[config.mk]
export PLATFORM = ihp-sg13g2
export DESIGN_NAME = keypad_scan
export DESIGN_NICKNAME = d
export VERILOG_FILES = /design/src/rtl/keypad_scan.sv
export SDC_FILE = /design/constraint.sdc
export NUM_CORES = 1
export LEC_CHECK = 0
export BUFFER_PORTS_ARGS = -buffer_cell sg13g2_buf_4
export CAP_MARGIN = 30
export CORE_MARGIN = 20
export CORE_UTILIZATION = 54
export DETAILED_ROUTE_END_ITERATION = 6
export PLACE_DENSITY = 0.81
export SYNTH_ARGS = -nofsm -noshare
export SYNTH_HDL_FRONTEND = slang
export SYNTH_SLANG_ARGS = --single-unit
[constraint.sdc]
create_clock -name clk -period 2.3 [get_ports clk]
set_input_delay 0.115 -clock clk [delete_from_list [all_inputs] [get_ports clk]]
set_output_delay 0.115 -clock clk [all_outputs]
set_load 0.01 [all_outputs]
[src/rtl/keypad_scan.sv]
// -----------------------------------------------------------------------------
// keypad_scan
//
// Scanner for a 4x4 active-low matrix keypad. One row at a time is driven low,
// the columns are sampled once per scan tick, and a press is accepted only
// after a run of consistent samples. Each accepted press produces one key code
// on a valid/ready interface. key_code uses the same 5-bit code the 7-segment
// display consumes, so a key can be shown directly.
//
// Parameters
//   SCAN_DIV        clock cycles per scan tick (>= 4)
//   DEBOUNCE_SCANS  consecutive equal tick samples that confirm press/release (>= 1)
//
// Ports
//   clk        in   single clock, rising edge
//   rst        in   asynchronous active-high reset
//   col_in     in   [3:0] keypad columns, pulled up, asynchronous to clk
//   row_out    out  [3:0] row drive, exactly one bit low, registered
//   key_code   out  [4:0] {1'b0, row, col} of the last accepted key
//   key_valid  out  a key code is pending
//   key_ready  in   consumer accepts when key_valid & key_ready
//   key_held   out  a confirmed key is still down
//   overrun    out  one-cycle pulse when a pending code was overwritten
// -----------------------------------------------------------------------------
module keypad_scan #(
  parameter int SCAN_DIV       = 50000,
  parameter int DEBOUNCE_SCANS = 4
) (
  input  logic       clk,
  input  logic       rst,
  input  logic [3:0] col_in,
  output logic [3:0] row_out,
  output logic [4:0] key_code,
  output logic       key_valid,
  input  logic       key_ready,
  output logic       key_held,
  output logic       overrun
);

  localparam int DIV_W = (SCAN_DIV > 1) ? $clog2(SCAN_DIV) : 1;
  localparam int CNT_W = $clog2(DEBOUNCE_SCANS + 1);

  localparam logic [DIV_W-1:0] DIV_LAST = DIV_W'(SCAN_DIV - 1);
  localparam logic [CNT_W-1:0] CNT_MAX  = CNT_W'(DEBOUNCE_SCANS);
  localparam logic [CNT_W-1:0] CNT_ONE  = CNT_W'(1);

  typedef enum logic [1:0] {
    ST_SCAN     = 2'd0,
    ST_DEBOUNCE = 2'd1,
    ST_PRESSED  = 2'd2
  } state_t;

  typedef struct packed {
    logic [1:0] row;
    logic [1:0] col;
  } cand_t;

  // ---------------------------------------------------------------------------
  // Column synchronizer. Flops reset to all-ones so nothing looks pressed.
  // ---------------------------------------------------------------------------
  logic [3:0] sync1_q;
  logic [3:0] sync2_q;
  logic [3:0] col_s;

  // NOTE: every clocked process uses non-blocking assignments so all flops
  // update from the same pre-edge values, independent of statement order.
  always_ff @(posedge clk or posedge rst) begin
    if (rst) begin
      sync1_q <= 4'hF;
      sync2_q <= 4'hF;
    end else begin
      sync1_q <= col_in;
      sync2_q <= sync1_q;
    end
  end

  assign col_s = sync2_q;

  // ---------------------------------------------------------------------------
  // Scan tick divider
  // ---------------------------------------------------------------------------
  logic [DIV_W-1:0] div_cnt_q;
  logic             tick;

  assign tick = (div_cnt_q == DIV_LAST);

  always_ff @(posedge clk or posedge rst) begin
    if (rst) begin
      div_cnt_q <= '0;
    end else if (tick) begin
      div_cnt_q <= '0;
    end else begin
      div_cnt_q <= div_cnt_q + DIV_W'(1);
    end
  end

  // ---------------------------------------------------------------------------
  // Lowest-index low column; higher low columns are ignored.
  // ---------------------------------------------------------------------------
  logic       any_low;
  logic [1:0] low_col;

  always_comb begin
    any_low = ~&col_s;
    low_col = 2'd0;
    for (int i = 3; i >= 0; i--) begin
      if (!col_s[i]) low_col = 2'(i);
    end
  end

  // ---------------------------------------------------------------------------
  // Scan / debounce FSM
  // ---------------------------------------------------------------------------
  state_t           state_q, state_d;
  logic [1:0]       row_q, row_d;
  cand_t            cand_q, cand_d;
  logic [CNT_W-1:0] deb_cnt_q, deb_cnt_d;
  logic [CNT_W-1:0] rel_cnt_q, rel_cnt_d;
  logic [3:0]       row_out_q;
  logic             emit;
  cand_t            emit_code;
  logic             cand_col_low;

  assign cand_col_low = ~col_s[cand_q.col];

  // NOTE: every output of this block is given a default before any branch,
  // so no path leaves a signal unassigned and no latch is inferred.
  always_comb begin
    state_d   = state_q;
    row_d     = row_q;
    cand_d    = cand_q;
    deb_cnt_d = deb_cnt_q;
    rel_cnt_d = rel_cnt_q;
    emit      = 1'b0;
    emit_code = cand_q;

    if (tick) begin
      unique case (state_q)
        ST_SCAN: begin
          if (any_low) begin
            // Freeze the row on the driven key; the row index stays put.
            cand_d    = '{row: row_q, col: low_col};
            deb_cnt_d = CNT_ONE;
            if (CNT_ONE == CNT_MAX) begin
              state_d   = ST_PRESSED;
              rel_cnt_d = '0;
              emit      = 1'b1;
              emit_code = '{row: row_q, col: low_col};
            end else begin
              state_d = ST_DEBOUNCE;
            end
          end else begin
            row_d = row_q + 2'd1;
          end
        end

        ST_DEBOUNCE: begin
          if (cand_col_low) begin
            deb_cnt_d = deb_cnt_q + CNT_ONE;
            if (deb_cnt_q + CNT_ONE == CNT_MAX) begin
              state_d   = ST_PRESSED;
              rel_cnt_d = '0;
              emit      = 1'b1;
            end
          end else begin
            // Bounce: give up and resume scanning from the next row.
            state_d = ST_SCAN;
            row_d   = row_q + 2'd1;
          end
        end

        ST_PRESSED: begin
          if (!cand_col_low) begin
            rel_cnt_d = rel_cnt_q + CNT_ONE;
            if (rel_cnt_q + CNT_ONE == CNT_MAX) begin
              state_d   = ST_SCAN;
              rel_cnt_d = '0;
            end
          end else begin
            rel_cnt_d = '0;
          end
        end

        default: state_d = ST_SCAN;
      endcase
    end
  end

  always_ff @(posedge clk or posedge rst) begin
    if (rst) begin
      state_q   <= ST_SCAN;
      row_q     <= 2'd0;
      cand_q    <= '0;
      deb_cnt_q <= '0;
      rel_cnt_q <= '0;
      row_out_q <= 4'b1110;
    end else begin
      state_q   <= state_d;
      row_q     <= row_d;
      cand_q    <= cand_d;
      deb_cnt_q <= deb_cnt_d;
      rel_cnt_q <= rel_cnt_d;
      row_out_q <= ~(4'b0001 << row_d);
    end
  end

  // ---------------------------------------------------------------------------
  // Output handshake. An emit always wins over a transfer in the same cycle,
  // so a new code is never dropped; overrun flags a pending code being lost.
  // ---------------------------------------------------------------------------
  logic [4:0] key_code_q;
  logic       key_valid_q;
  logic       overrun_q;

  always_ff @(posedge clk or posedge rst) begin
    if (rst) begin
      key_code_q  <= 5'd0;
      key_valid_q <= 1'b0;
      overrun_q   <= 1'b0;
    end else begin
      overrun_q <= 1'b0;
      if (emit) begin
        key_code_q  <= {1'b0, emit_code};
        key_valid_q <= 1'b1;
        overrun_q   <= key_valid_q & ~key_ready;
      end else if (key_valid_q && key_ready) begin
        key_valid_q <= 1'b0;
      end
    end
  end

  assign row_out   = row_out_q;
  assign key_code  = key_code_q;
  assign key_valid = key_valid_q;
  assign key_held  = (state_q == ST_PRESSED);
  assign overrun   = overrun_q;

endmodule

==> results of run 1 <==
-- worst paths after layout --
kind	start	end	slack [ns]	depth (start not counted)
setup reg to reg	div_cnt_q[0]	rel_cnt_q[0]	0.85	5
min in group asynchronous	rst	rel_cnt_q[2]	0.23	2
setup / recovery	div_cnt_q[0]	rel_cnt_q[0]	0.85	5
hold reg to reg	sync1_q[3]	col_s[3]	0.20	0
max in group asynchronous	rst	key_code[2]	1.57	4
hold / removal	key_ready	overrun	0.09	3
-- layout by cell type, fill, tap and decap left out, types with 2 or more instances in the layout --
master	count
a21o_1	2
a21oi_1	6
and2_1	4
buf_1	11
buf_4	26
dfrbpq_1	48
dlygate4sd3_1	4
inv_1	18
mux2_1	10
nand2_1	14
nand2b_1	8
nand3_1	11
nand4_1	7
nor2_1	16
nor2b_1	4
nor3_1	5
nor4_1	5
nor4_2	4
o21ai_1	8
or2_1	2
xnor2_1	9
xor2_1	6
-- per-layer routing --
layer | share of wire | vias up
Metal2 | 0.54 | 643
Metal4 | 0.024 | 0
Metal1 | - | 791
Metal3 | 0.44 | 28
Metal5 | 0 | -
-- metrics by stage --
step           hold slack, ns   util  cell area (µm²)
3_3_place_gp            0.184  0.626             4220
6_report               0.0877  0.655             4420
4_1_cts                0.0807  0.655             4420
5_1_grt                0.0735  0.655             4420
3_5_place_dp            0.184  0.626             4220
2_1_floorplan           0.166      -             3930
-- kinds of logic after synthesis --
group,count (synthesis),synth area share
and+or+nand+nor,86,0.210
DFF,48,0.598
buffers and inverters,23,0.0351
AOI/OAI and AO/OA,16,0.0387
xor gates and xnor gates,15,0.0554
muxes,12,0.0609
other,1,0.00185
-- cell type report --
class                           instances  area (µm²)
Sequential cell                        48        2350
Fill cell                             320        2330
Multi-Input combinational cell        129        1440
Timing Repair Buffer                   32         392
Clock buffer                            9         131
Inverter                               18        98.0
Tie cell                                1        7.26
-- sequential cells by signal, summed over array words and instances, names as in the netlist --
| signal | cells |
|---|---|
| div_cnt_q | 16 |
| cand_q | 4 |
| col_s | 4 |
| key_code | 4 |
| row_out | 4 |
| sync1_q | 4 |
| deb_cnt_q | 3 |
| rel_cnt_q | 3 |
| row_q | 2 |
| state_q | 2 |
| key_valid | 1 |
| overrun | 1 |
-- power groups by stage --
stage	Sequential, mW	Combinational [mW]	Clock (mW)
after floorplan	1.14	0.0130	0
after global placement	1.14	0.0233	0
after detailed placement	1.14	0.0242	0
after CTS	1.12	0.0284	0.316
after global routing	1.12	0.0309	0.340
final	1.12	0.0285	0.307
-- critical path, stage by stage (launching register included) --
cell,delay (ns)
dfrbpq_1,0.23
nand4_1,0.30
or3_1,0.25
nor2_2,0.16
mux2_1,0.20
nor4_1,0.16
-- timing repair --
action                    CTS  global route
setup buffers               0             0
gates resized for setup     0             0
hold endpoints to repair    4             0
hold buffers                4             0
==> metrics.md, run 1 <==
| Metric | Value |
|---|---|
| Outcome | `finished clean` |
| Overall power | `1.46 mW` |
| Critical Path RT | `2.38 ns` |
| Fin nets | `around 250` |
| Placed cells | `224` |
| Via count | `around 1500` |
| Min cycle time layout | `about 1.5 ns` |
| Metal2 global-route usage | `0.125` |
| Slew Limit Fails | `0` |
| Max-fanout violation count | `0` |
| Core Footprint | `6740 µm²` |
| Non-Filler Instances | `between 200 and 250` |
| Sequential-to-total area share from yosys stat | `0.598` |
| Global-route wire length before repair | `roughly 8.7 mm` |
| GR Metal4 Demand/Resource | `0` |
| Worst-Margin Slew | `roughly 0.41 ns` |
| Setup Skew | `between 0.006 and 0.007 ns` |
| Global route total overflow | `0` |
| Setup violators final | `0` |
| Clock sinks | `48` |
| Initial antenna violation count | `0` |
| Top post-synthesis cells by count | `dfrbpq_1, inv_1, nor2_1` |
| Gr busiest metal | `Metal2` |
| Unrepaired setup endpoints after global routing | `no` |
| Top cells by area, synth | `dfrbpq_1, mux2_1, xnor2_1` |
| Vias in the first global route | `roughly 1500` |
| Syn avg cell area | `between 15 and 20 µm²` |
| Sw Share | `0.124` |
| Iteration-0 DRC Markers | `64` |
| Ports | `19` |
| # Taps | `0` |
| Pin count of the biggest net entering global routing | `9` |
| DIE HEIGHT | `125 µm` |
| Post-synth top area share | `0.598` |
| Clock share of power | `0.211` |
| CTS tree | `done` |
| CP Launch Type | `flop` |
| Wire length on Metal2 | `2.84 mm` |
| Crit Path Class | `flop to flop` |
| All-Layer GR Usage | `0.0494` |
| FMAX | `0.690 GHz` |
| Worst Path Arrival | `1.53 ns` |
| Worst IR Drop VDD | `roughly 4700 µV` |
| CTS clk-pin slew, worst paths | `0.04 ns` |
| IO Port Bufs | `17` |
| H-tree depth | `3` |
| Most frequent cell after synthesis | `dfrbpq_1` |
| DRC Markers | `0` |
| Syn Inst Count | `201` |
| CTS root buffer | `buf_4` |
| Hpwl dp | `around 4 mm` |
| Synth Flop Type | `dfrbpq_1` |
| Metal4 routed WL | `127 µm` |
| Worst-path maximum fanout | `7` |
| DRT antenna net count | `0` |
| FP Rows | `21` |
| Clk Latency, worst-skew pair | `0.23 ns` |
| Fin. Hold Viols | `0` |
| Metal3 Wirelength | `around 2.3 mm` |
| Max Buffers Root-to-Sink | `2` |
| Final period utilization | `0.631` |
| Pwr per Cell Area | `330 nW/µm²` |
| Cell variety after synth | `30` |
| WL per Instance | `22.4 µm` |
| Seq cells post-synth | `48` |
| Syn. warnings | `1` |
| Placement Setup Slack | `0.873 ns` |
| Area growth from synthesis to layout | `12.3%` |
| Die Wd | `125 µm` |
| Routability congestion estimate | `0.501` |
| Pleak | `171 nW` |
| Metal3 Use GR | `0.0782` |
| Switching power | `0.181 mW` |
| 1st-pass router iterations | `4` |
| Share of layout cells above drive strength 1 | `0.143` |
| Final WS setup | `about 0.85 ns` |
| Initial Utilization | `0.583` |
| Seq pwr share | `0.770` |
| Average via count per standard cell | `6.17` |
| Max cap viols | `0` |
| Die Footprint | `roughly 16000 µm²` |
| Mapped Nets | `208` |
| CP Capture Type | `flop` |
| Area leader, netlist | `dfrbpq_1` |
| Rel. slew slack | `0.838` |
| HP Class | `primary input to flop` |
| Number of diodes | `0` |
| Gate power share | `0.020` |
| Final wirelength | `5.30 mm` |
| Number of buffers created by CTS | `9` |
| Pint | `~1.3 mW` |
| Synthesized area | `3930 µm²` |
| Setup_tns | `0 ns` |
No activity file was read; power rests on OpenSTA's default activity.
==> inputs of run 2 (changes only) <==
Settings changed: CORE_UTILIZATION 54 to 52, PLACE_DENSITY 0.81 to 0.82.
Clock period 2.3 ns to 1.3 ns, I/O delays scaled along.
==> run 2 against run 1 <==
Effect of this change: sequential share of layout area fell by 1.6 points; register-to-register slack worse by 0.77 ns; worst setup slack lost 0.77 ns; combinational power up 82%; clock power up 77%.
==> metrics.md, run 2 (synthesis results as in run 1) <==
| Metric | Value |
|---|---|
| Core Footprint | `7190 µm² (+6.5%)` |
| Worst Path Arrival | `1.34 ns (-0.19 ns)` |
| Die Footprint | `16100 µm² (+2.6%)` |
| Metal4 routed WL | `239 µm (+88%)` |
| # Taps | `0 (unchanged)` |
| Fin nets | `263 (+6.9%)` |
| Ports | `19 (unchanged)` |
| CP max stage delay | `0.29 ns (about the same)` |
| Fill cell count | `350 (+9.4%)` |
| Area growth from synthesis to layout | `15.8%` |
| Largest register FFs | `16 (unchanged)` |
| Slew Limit Fails | `0 (unchanged)` |
| Crit path from | `div_cnt_q[13]` |
| Setup Skew | `0.00242 ns (-0.00409 ns)` |
| Wire length on Metal2 | `3.05 mm (+7.6%)` |
| Final WS setup | `0.0760 ns (-0.774 ns)` |
| Routability congestion estimate | `0.483 (-3.5%)` |
| Overall power | `2.58 mW (+77%)` |
| Clock share of power | `0.210 (about the same)` |
| DRT antenna net count | `0 (unchanged)` |
| Average via count per standard cell | `5.98 (-3.1%)` |
| Hpwl dp | `4.34 mm (+8.5%)` |
| Min cycle time layout | `1.22 ns (-0.226 ns)` |
| Iteration-0 DRC Markers | `84 (+31%)` |
| DIE HEIGHT | `127 µm (+1.3%)` |
| Placement Cell Area | `4330 µm² (+2.7%)` |
| Clk Latency, worst-skew pair | `0.23 ns (about the same)` |
| Placed cells | `239 (+6.7%)` |
| IO Port Bufs | `17 (unchanged)` |
| Seq pwr share | `0.770 (about the same)` |
| Die Wd | `127 µm (+1.3%)` |
| Number of buffers created by CTS | `9 (unchanged)` |
| Placement Setup Slack | `0.0557 ns (-0.817 ns)` |
| Post-route cell area | `4560 µm² (+3.2%)` |
| CP Launch Type | `flop` |
| Fin. Hold Viols | `0 (unchanged)` |
| Outcome | `finished clean` |
| CTS root buffer | `buf_4` |
| 1st-pass router iterations | `4 (unchanged)` |
| Crit Path Class | `flop to flop` |
| Metal3 Wirelength | `2.35 mm (+0.73%)` |
| Critical Path RT | `1.42 ns (-0.96 ns)` |
| CTS tree | `done` |
| R2r startpoint | `div_cnt_q[13]` |
| Worst-path maximum fanout | `4 (-3)` |
| Commonest non-fill, non-tap cell in the layout | `dfrbpq_1` |
| Initial Utilization | `0.547 (-0.0358)` |
| FMAX | `0.817 GHz (+18%)` |
| Sw Share | `0.124 (-0.000338)` |
| Pwr per Cell Area | `567 nW/µm² (+72%)` |
| Initial antenna violation count | `0 (unchanged)` |
| Pleak | `191 nW (+12%)` |
| Most flop-heavy register | `div_cnt_q` |
| Gate power share | `0.020 (about the same)` |
| Final period utilization | `0.942 (+0.311)` |
| Via count | `1519 (+3.9%)` |
| Rel. slew slack | `0.906 (+0.0674)` |
| Hold_sp | `key_ready` |
| Vias in the first global route | `1575 (+4.7%)` |
| Pin count of the biggest net entering global routing | `9 (unchanged)` |
| CP Cell Sequence | `nand2b_1, or4_2, nor4_2, buf_1, nor3_1, a21o_1` |
| Pint | `2.26 mW (+77%)` |
| WL per Instance | `22.2 µm (-0.62%)` |
| Setup violators final | `0 (unchanged)` |
| CP Capture Type | `flop` |
| Number of diodes | `0 (unchanged)` |
| Global route total overflow | `0 (unchanged)` |
| HP Class | `primary input to flop` |
| Share of layout cells above drive strength 1 | `0.154 (+0.0101)` |
| DRC Markers | `0 (unchanged)` |
| Non-Filler Instances | `254 (+7.2%)` |
| All-Layer GR Usage | `0.0537 (+0.00430)` |
| Switching power | `0.320 mW (+77%)` |
| Global-route wire length before repair | `9.43 mm (+8.8%)` |
| CTS clk-pin slew, worst paths | `0.04 ns (about the same)` |
| Final wirelength | `5.65 mm (+6.5%)` |
| FP Rows | `22 (+4.8%)` |
| H-tree depth | `3 (unchanged)` |
| Max cap viols | `0 (unchanged)` |
| Worst-Margin Slew | `0.236 ns (-0.169 ns)` |
| Worst IR Drop VDD | `4860 µV (+4.1%)` |
| Max-fanout violation count | `0 (unchanged)` |
| Max Buffers Root-to-Sink | `2 (unchanged)` |
| Clock sinks | `48 (unchanged)` |
| Commonest cells after routing, fill and taps aside | `dfrbpq_1, buf_4, buf_1` |
| Slowest cell on crit path | `or4_2` |
## run 2: cell types whose count changed in the layout (fill, tap and decap cells not counted)
cell and delta:
nand2_1 -1, buf_4 +1, nand2_2 +1, buf_1 +13, buf_2 +3
## run 2: final timing paths
| path | slack [ns] | to | depth (start not counted) |
|---|---|---|---|
| max in group asynchronous | 0.69 | div_cnt_q[13] | 4 |
| worst max register to register | 0.08 | row_out[2] | 6 |
| min in group asynchronous | 0.21 | state_q[1] | 2 |
| worst min-delay path | 0.04 | overrun | 3 |
| worst min register to register | 0.20 | col_s[2] | 0 |
| worst max-delay path | 0.08 | row_out[2] | 6 |
## run 2: area by class of cell
type | count | area (µm²) | area share
Inverter | 18 | 98.0 | 0.0215
Sequential cell | 48 | 2350 | 0.516
Timing Repair Buffer | 49 | 528 | 0.116
Tie cell | 1 | 7.26 | 0.00159
Multi-Input combinational cell | 129 | 1440 | 0.316
Clock buffer | 9 | 131 | 0.0287
## run 2: through the flow
step / TNS (ns) / hold slack, ns / utilization
2_1_floorplan: 0 / 0.116 / -
6_report: 0 / 0.0370 / 0.634
3_3_place_gp: 0 / 0.185 / 0.603
5_1_grt: -0.0180 / 0.0239 / 0.634
4_1_cts: 0 / 0.0288 / 0.631
3_5_place_dp: 0 / 0.186 / 0.603
## run 2: critical path: cells and delay by family, from the launching register on
kind,cells,cell delay [ns]
DFF,1,0.21
buffers and inverters,1,0.12
and+or+nand+nor,4,0.67
AOI/OAI and AO/OA,1,0.11
## run 2: what timing repair did
| item | in CTS | in global routing |
|---|---|---|
| resized for setup | 0 | 1 |
| endpoints found under the hold margin | 4 | 0 |
| setup buffers | 0 | 2 |
| hold buffers | 4 | 0 |
| setup endpoints to repair | 0 | 19 |
## run 2: layer usage
layer / up-vias / track usage / part of all wire
Metal1: 825 / - / -
Metal2: 661 / 0.143 / 0.54
Metal3: 33 / 0.0769 / 0.42
Metal4: 0 / 0.00415 / 0.042
Metal5: - / 0 / 0
## run 2: power by group through the flow
stage	clock network [mW]	registers, mW	logic (mW)
floorplan	0	2.01	0.0229
global placement	0	2.01	0.0434
detailed placement	0	2.01	0.0444
CTS	0.563	1.99	0.0519
global route	0.618	1.98	0.0573
finish	0.542	1.99	0.0518
==> inputs of run 3 (changes only) <==
Settings changed: CORE_UTILIZATION 52 to 54, PLACE_DENSITY 0.82 to 0.81.
Clock period 1.3 ns to 1.55 ns, I/O delays scaled along.
==> run 3 against run 2 <==
Effect of this change: clock power is 16% lower; maximum frequency is 7.0% lower; via count is 4.9% lower; first-iteration DRC count is 12% higher; utilization is 2.3 points higher; cell count is 5.9% lower; worst setup slack better by 0.16 ns; sequential power is 16% lower; cell area is 2.7% lower; critical path type unchanged.
==> metrics.md, run 3 (synthesis results as in run 1) <==
| Metric | Value |
|---|---|
| Initial Utilization | `0.583 (+0.0358)` |
| Routability congestion estimate | `0.501 (+3.6%)` |
| Bufs and invs on worst path | `0 (-1)` |
| Final WS setup | `0.234 ns (+0.158 ns)` |
| CP Launch Type | `flop` |
| 1st-pass router iterations | `4 (unchanged)` |
| Ports | `19 (unchanged)` |
| Global-route wire length before repair | `9.17 mm (-2.8%)` |
| Setup violators final | `0 (unchanged)` |
| Core Footprint | `6740 µm² (-6.1%)` |
| CTS clk-pin slew, worst paths | `0.04 ns (about the same)` |
| Clock sinks | `48 (unchanged)` |
| Share of layout cells above drive strength 1 | `0.146 (-0.00710)` |
| DRT antenna net count | `0 (unchanged)` |
| Die Footprint | `15700 µm² (-2.5%)` |
| Worst-Margin Slew | `0.268 ns (+0.0314 ns)` |
| CP Capture Type | `flop` |
| Fin nets | `248 (-5.7%)` |
| Setup_tns | `0 ns (unchanged)` |
| Crit path max-delay family | `simple AND/OR/NAND/NOR gates` |
| Vias in the first global route | `1554 (-1.3%)` |
| CTS root buffer | `buf_4` |
| Max cap viols | `0 (unchanged)` |
| Clk Latency, worst-skew pair | `0.23 ns (about the same)` |
| Worst path most repeated cell | `nor4_2` |
| Crit Path Class | `flop to flop` |
| Slew Limit Fails | `0 (unchanged)` |
| CP max stage delay | `0.23 ns (-0.06 ns)` |
| WL per Instance | `22.2 µm (-0.14%)` |
| Pwr per Cell Area | `488 nW/µm² (-14%)` |
| H-tree depth | `3 (unchanged)` |
| Global route total overflow | `0 (unchanged)` |
| Rel. slew slack | `0.893 (-0.0125)` |
| Via count | `1445 (-4.9%)` |
| Critical Path RT | `1.66 ns (+0.24 ns)` |
| FP Rows | `21 (-4.5%)` |
| Hpwl dp | `3.96 mm (-8.8%)` |
| Min cycle time layout | `1.32 ns (+0.0921 ns)` |
| DIE HEIGHT | `125 µm (-1.3%)` |
| Commonest cells after routing, fill and taps aside | `dfrbpq_1, buf_4, inv_1` |
| Commonest non-fill, non-tap cell in the layout | `dfrbpq_1` |
| Fin. Hold Viols | `0 (unchanged)` |
| Setup Skew | `0.00584 ns (+0.00342 ns)` |
| Outcome | `finished clean` |
| Max Buffers Root-to-Sink | `2 (unchanged)` |
| # Taps | `0 (unchanged)` |
| Final wirelength | `5.30 mm (-6.0%)` |
| Final period utilization | `0.849 (-0.0925)` |
| IO Port Bufs | `17 (unchanged)` |
| DRC Markers | `0 (unchanged)` |
| CP Cell Sequence | `or2_1, nor4_2, nand3_1, nor4_2, mux2_1` |
| Pin count of the biggest net entering global routing | `9 (unchanged)` |
| Placement Setup Slack | `0.256 ns (+0.201 ns)` |
| Most flop-heavy register | `div_cnt_q` |
| Iteration-0 DRC Markers | `94 (+12%)` |
| Post-CTS Resized | `0 (unchanged)` |
| HP Class | `primary input to flop` |
| Max-fanout violation count | `0 (unchanged)` |
| Average via count per standard cell | `6.05 (+1.1%)` |
| Pleak | `170 nW (-11%)` |
| Number of diodes | `0 (unchanged)` |
| Area growth from synthesis to layout | `12.7%` |
| Number of buffers created by CTS | `9 (unchanged)` |
| Worst-path maximum fanout | `6 (+2)` |
| Die Wd | `125 µm (-1.3%)` |
| Largest register FFs | `16 (unchanged)` |
| Initial antenna violation count | `0 (unchanged)` |
| Worst IR Drop VDD | `3710 µV (-24%)` |
| Unrepaired setup endpoints after global routing | `no` |
| CTS tree | `done` |
| Slowest cell on crit path | `dfrbpq_1` |
| Worst Path Arrival | `1.43 ns (+0.09 ns)` |
| FMAX | `0.760 GHz (-7.0%)` |
| All-Layer GR Usage | `0.0520 (-0.00172)` |
==> run 3: metal layers <==
layer   routed length (µm)  up-vias  global-route usage  share of wire
Metal3                2440       18              0.0820           0.46
Metal2                2730      630               0.132           0.51
Metal1                   -      797                   -              -
Metal5                   0        -                   0              0
Metal4                 138        0                   0          0.026
==> run 3: tightest hold or removal path: cells and delay by family <==
kind	cells	cell delay (ns)
buffers and inverters	1	0.06
AND/OR/NAND/NOR	2	0.10
==> run 3: worst paths after layout <==
kind | depth (start not counted) | startpoint | slack (ns) | end
hold / removal | 3 | key_ready | 0.05 | overrun
max in group asynchronous | 4 | rst | 0.91 | cand_q[3]
hold reg to reg | 0 | sync1_q[1] | 0.19 | col_s[1]
min in group asynchronous | 2 | rst | 0.19 | rel_cnt_q[2]
setup / recovery | 5 | div_cnt_q[11] | 0.23 | cand_q[3]
setup reg to reg | 5 | div_cnt_q[11] | 0.23 | cand_q[3]
==> run 3: cell type report <==
cell class | instances | area, µm²
Clock buffer | 9 | 131
Fill cell | 321 | 2310
Sequential cell | 48 | 2350
Inverter | 18 | 98.0
Multi-Input combinational cell | 129 | 1440
Tie cell | 1 | 7.26
Timing Repair Buffer | 34 | 408
==> run 3: report_power, final <==
group	internal [mW]	switching [mW]
registers	1.66	0.00351
logic	0.0195	0.0224
clock network	0.213	0.242
==> run 3: timing repair <==
item	CTS	global route
hold endpoints to repair	4	0
setup buffers	0	0
hold buffers	4	0
==> run 3: stage by stage <==
step	instance area (µm²)	total power, mW	hold slack [ns]	util	cells
2_1_floorplan	3930	1.71	0.128	-	201
3_3_place_gp	4240	1.72	0.185	0.628	226
3_5_place_dp	4240	1.72	0.185	0.628	226
4_1_cts	4430	2.18	0.0400	0.657	239
5_1_grt	4430	2.23	0.0345	0.657	239
6_report	4430	2.16	0.0508	0.657	239
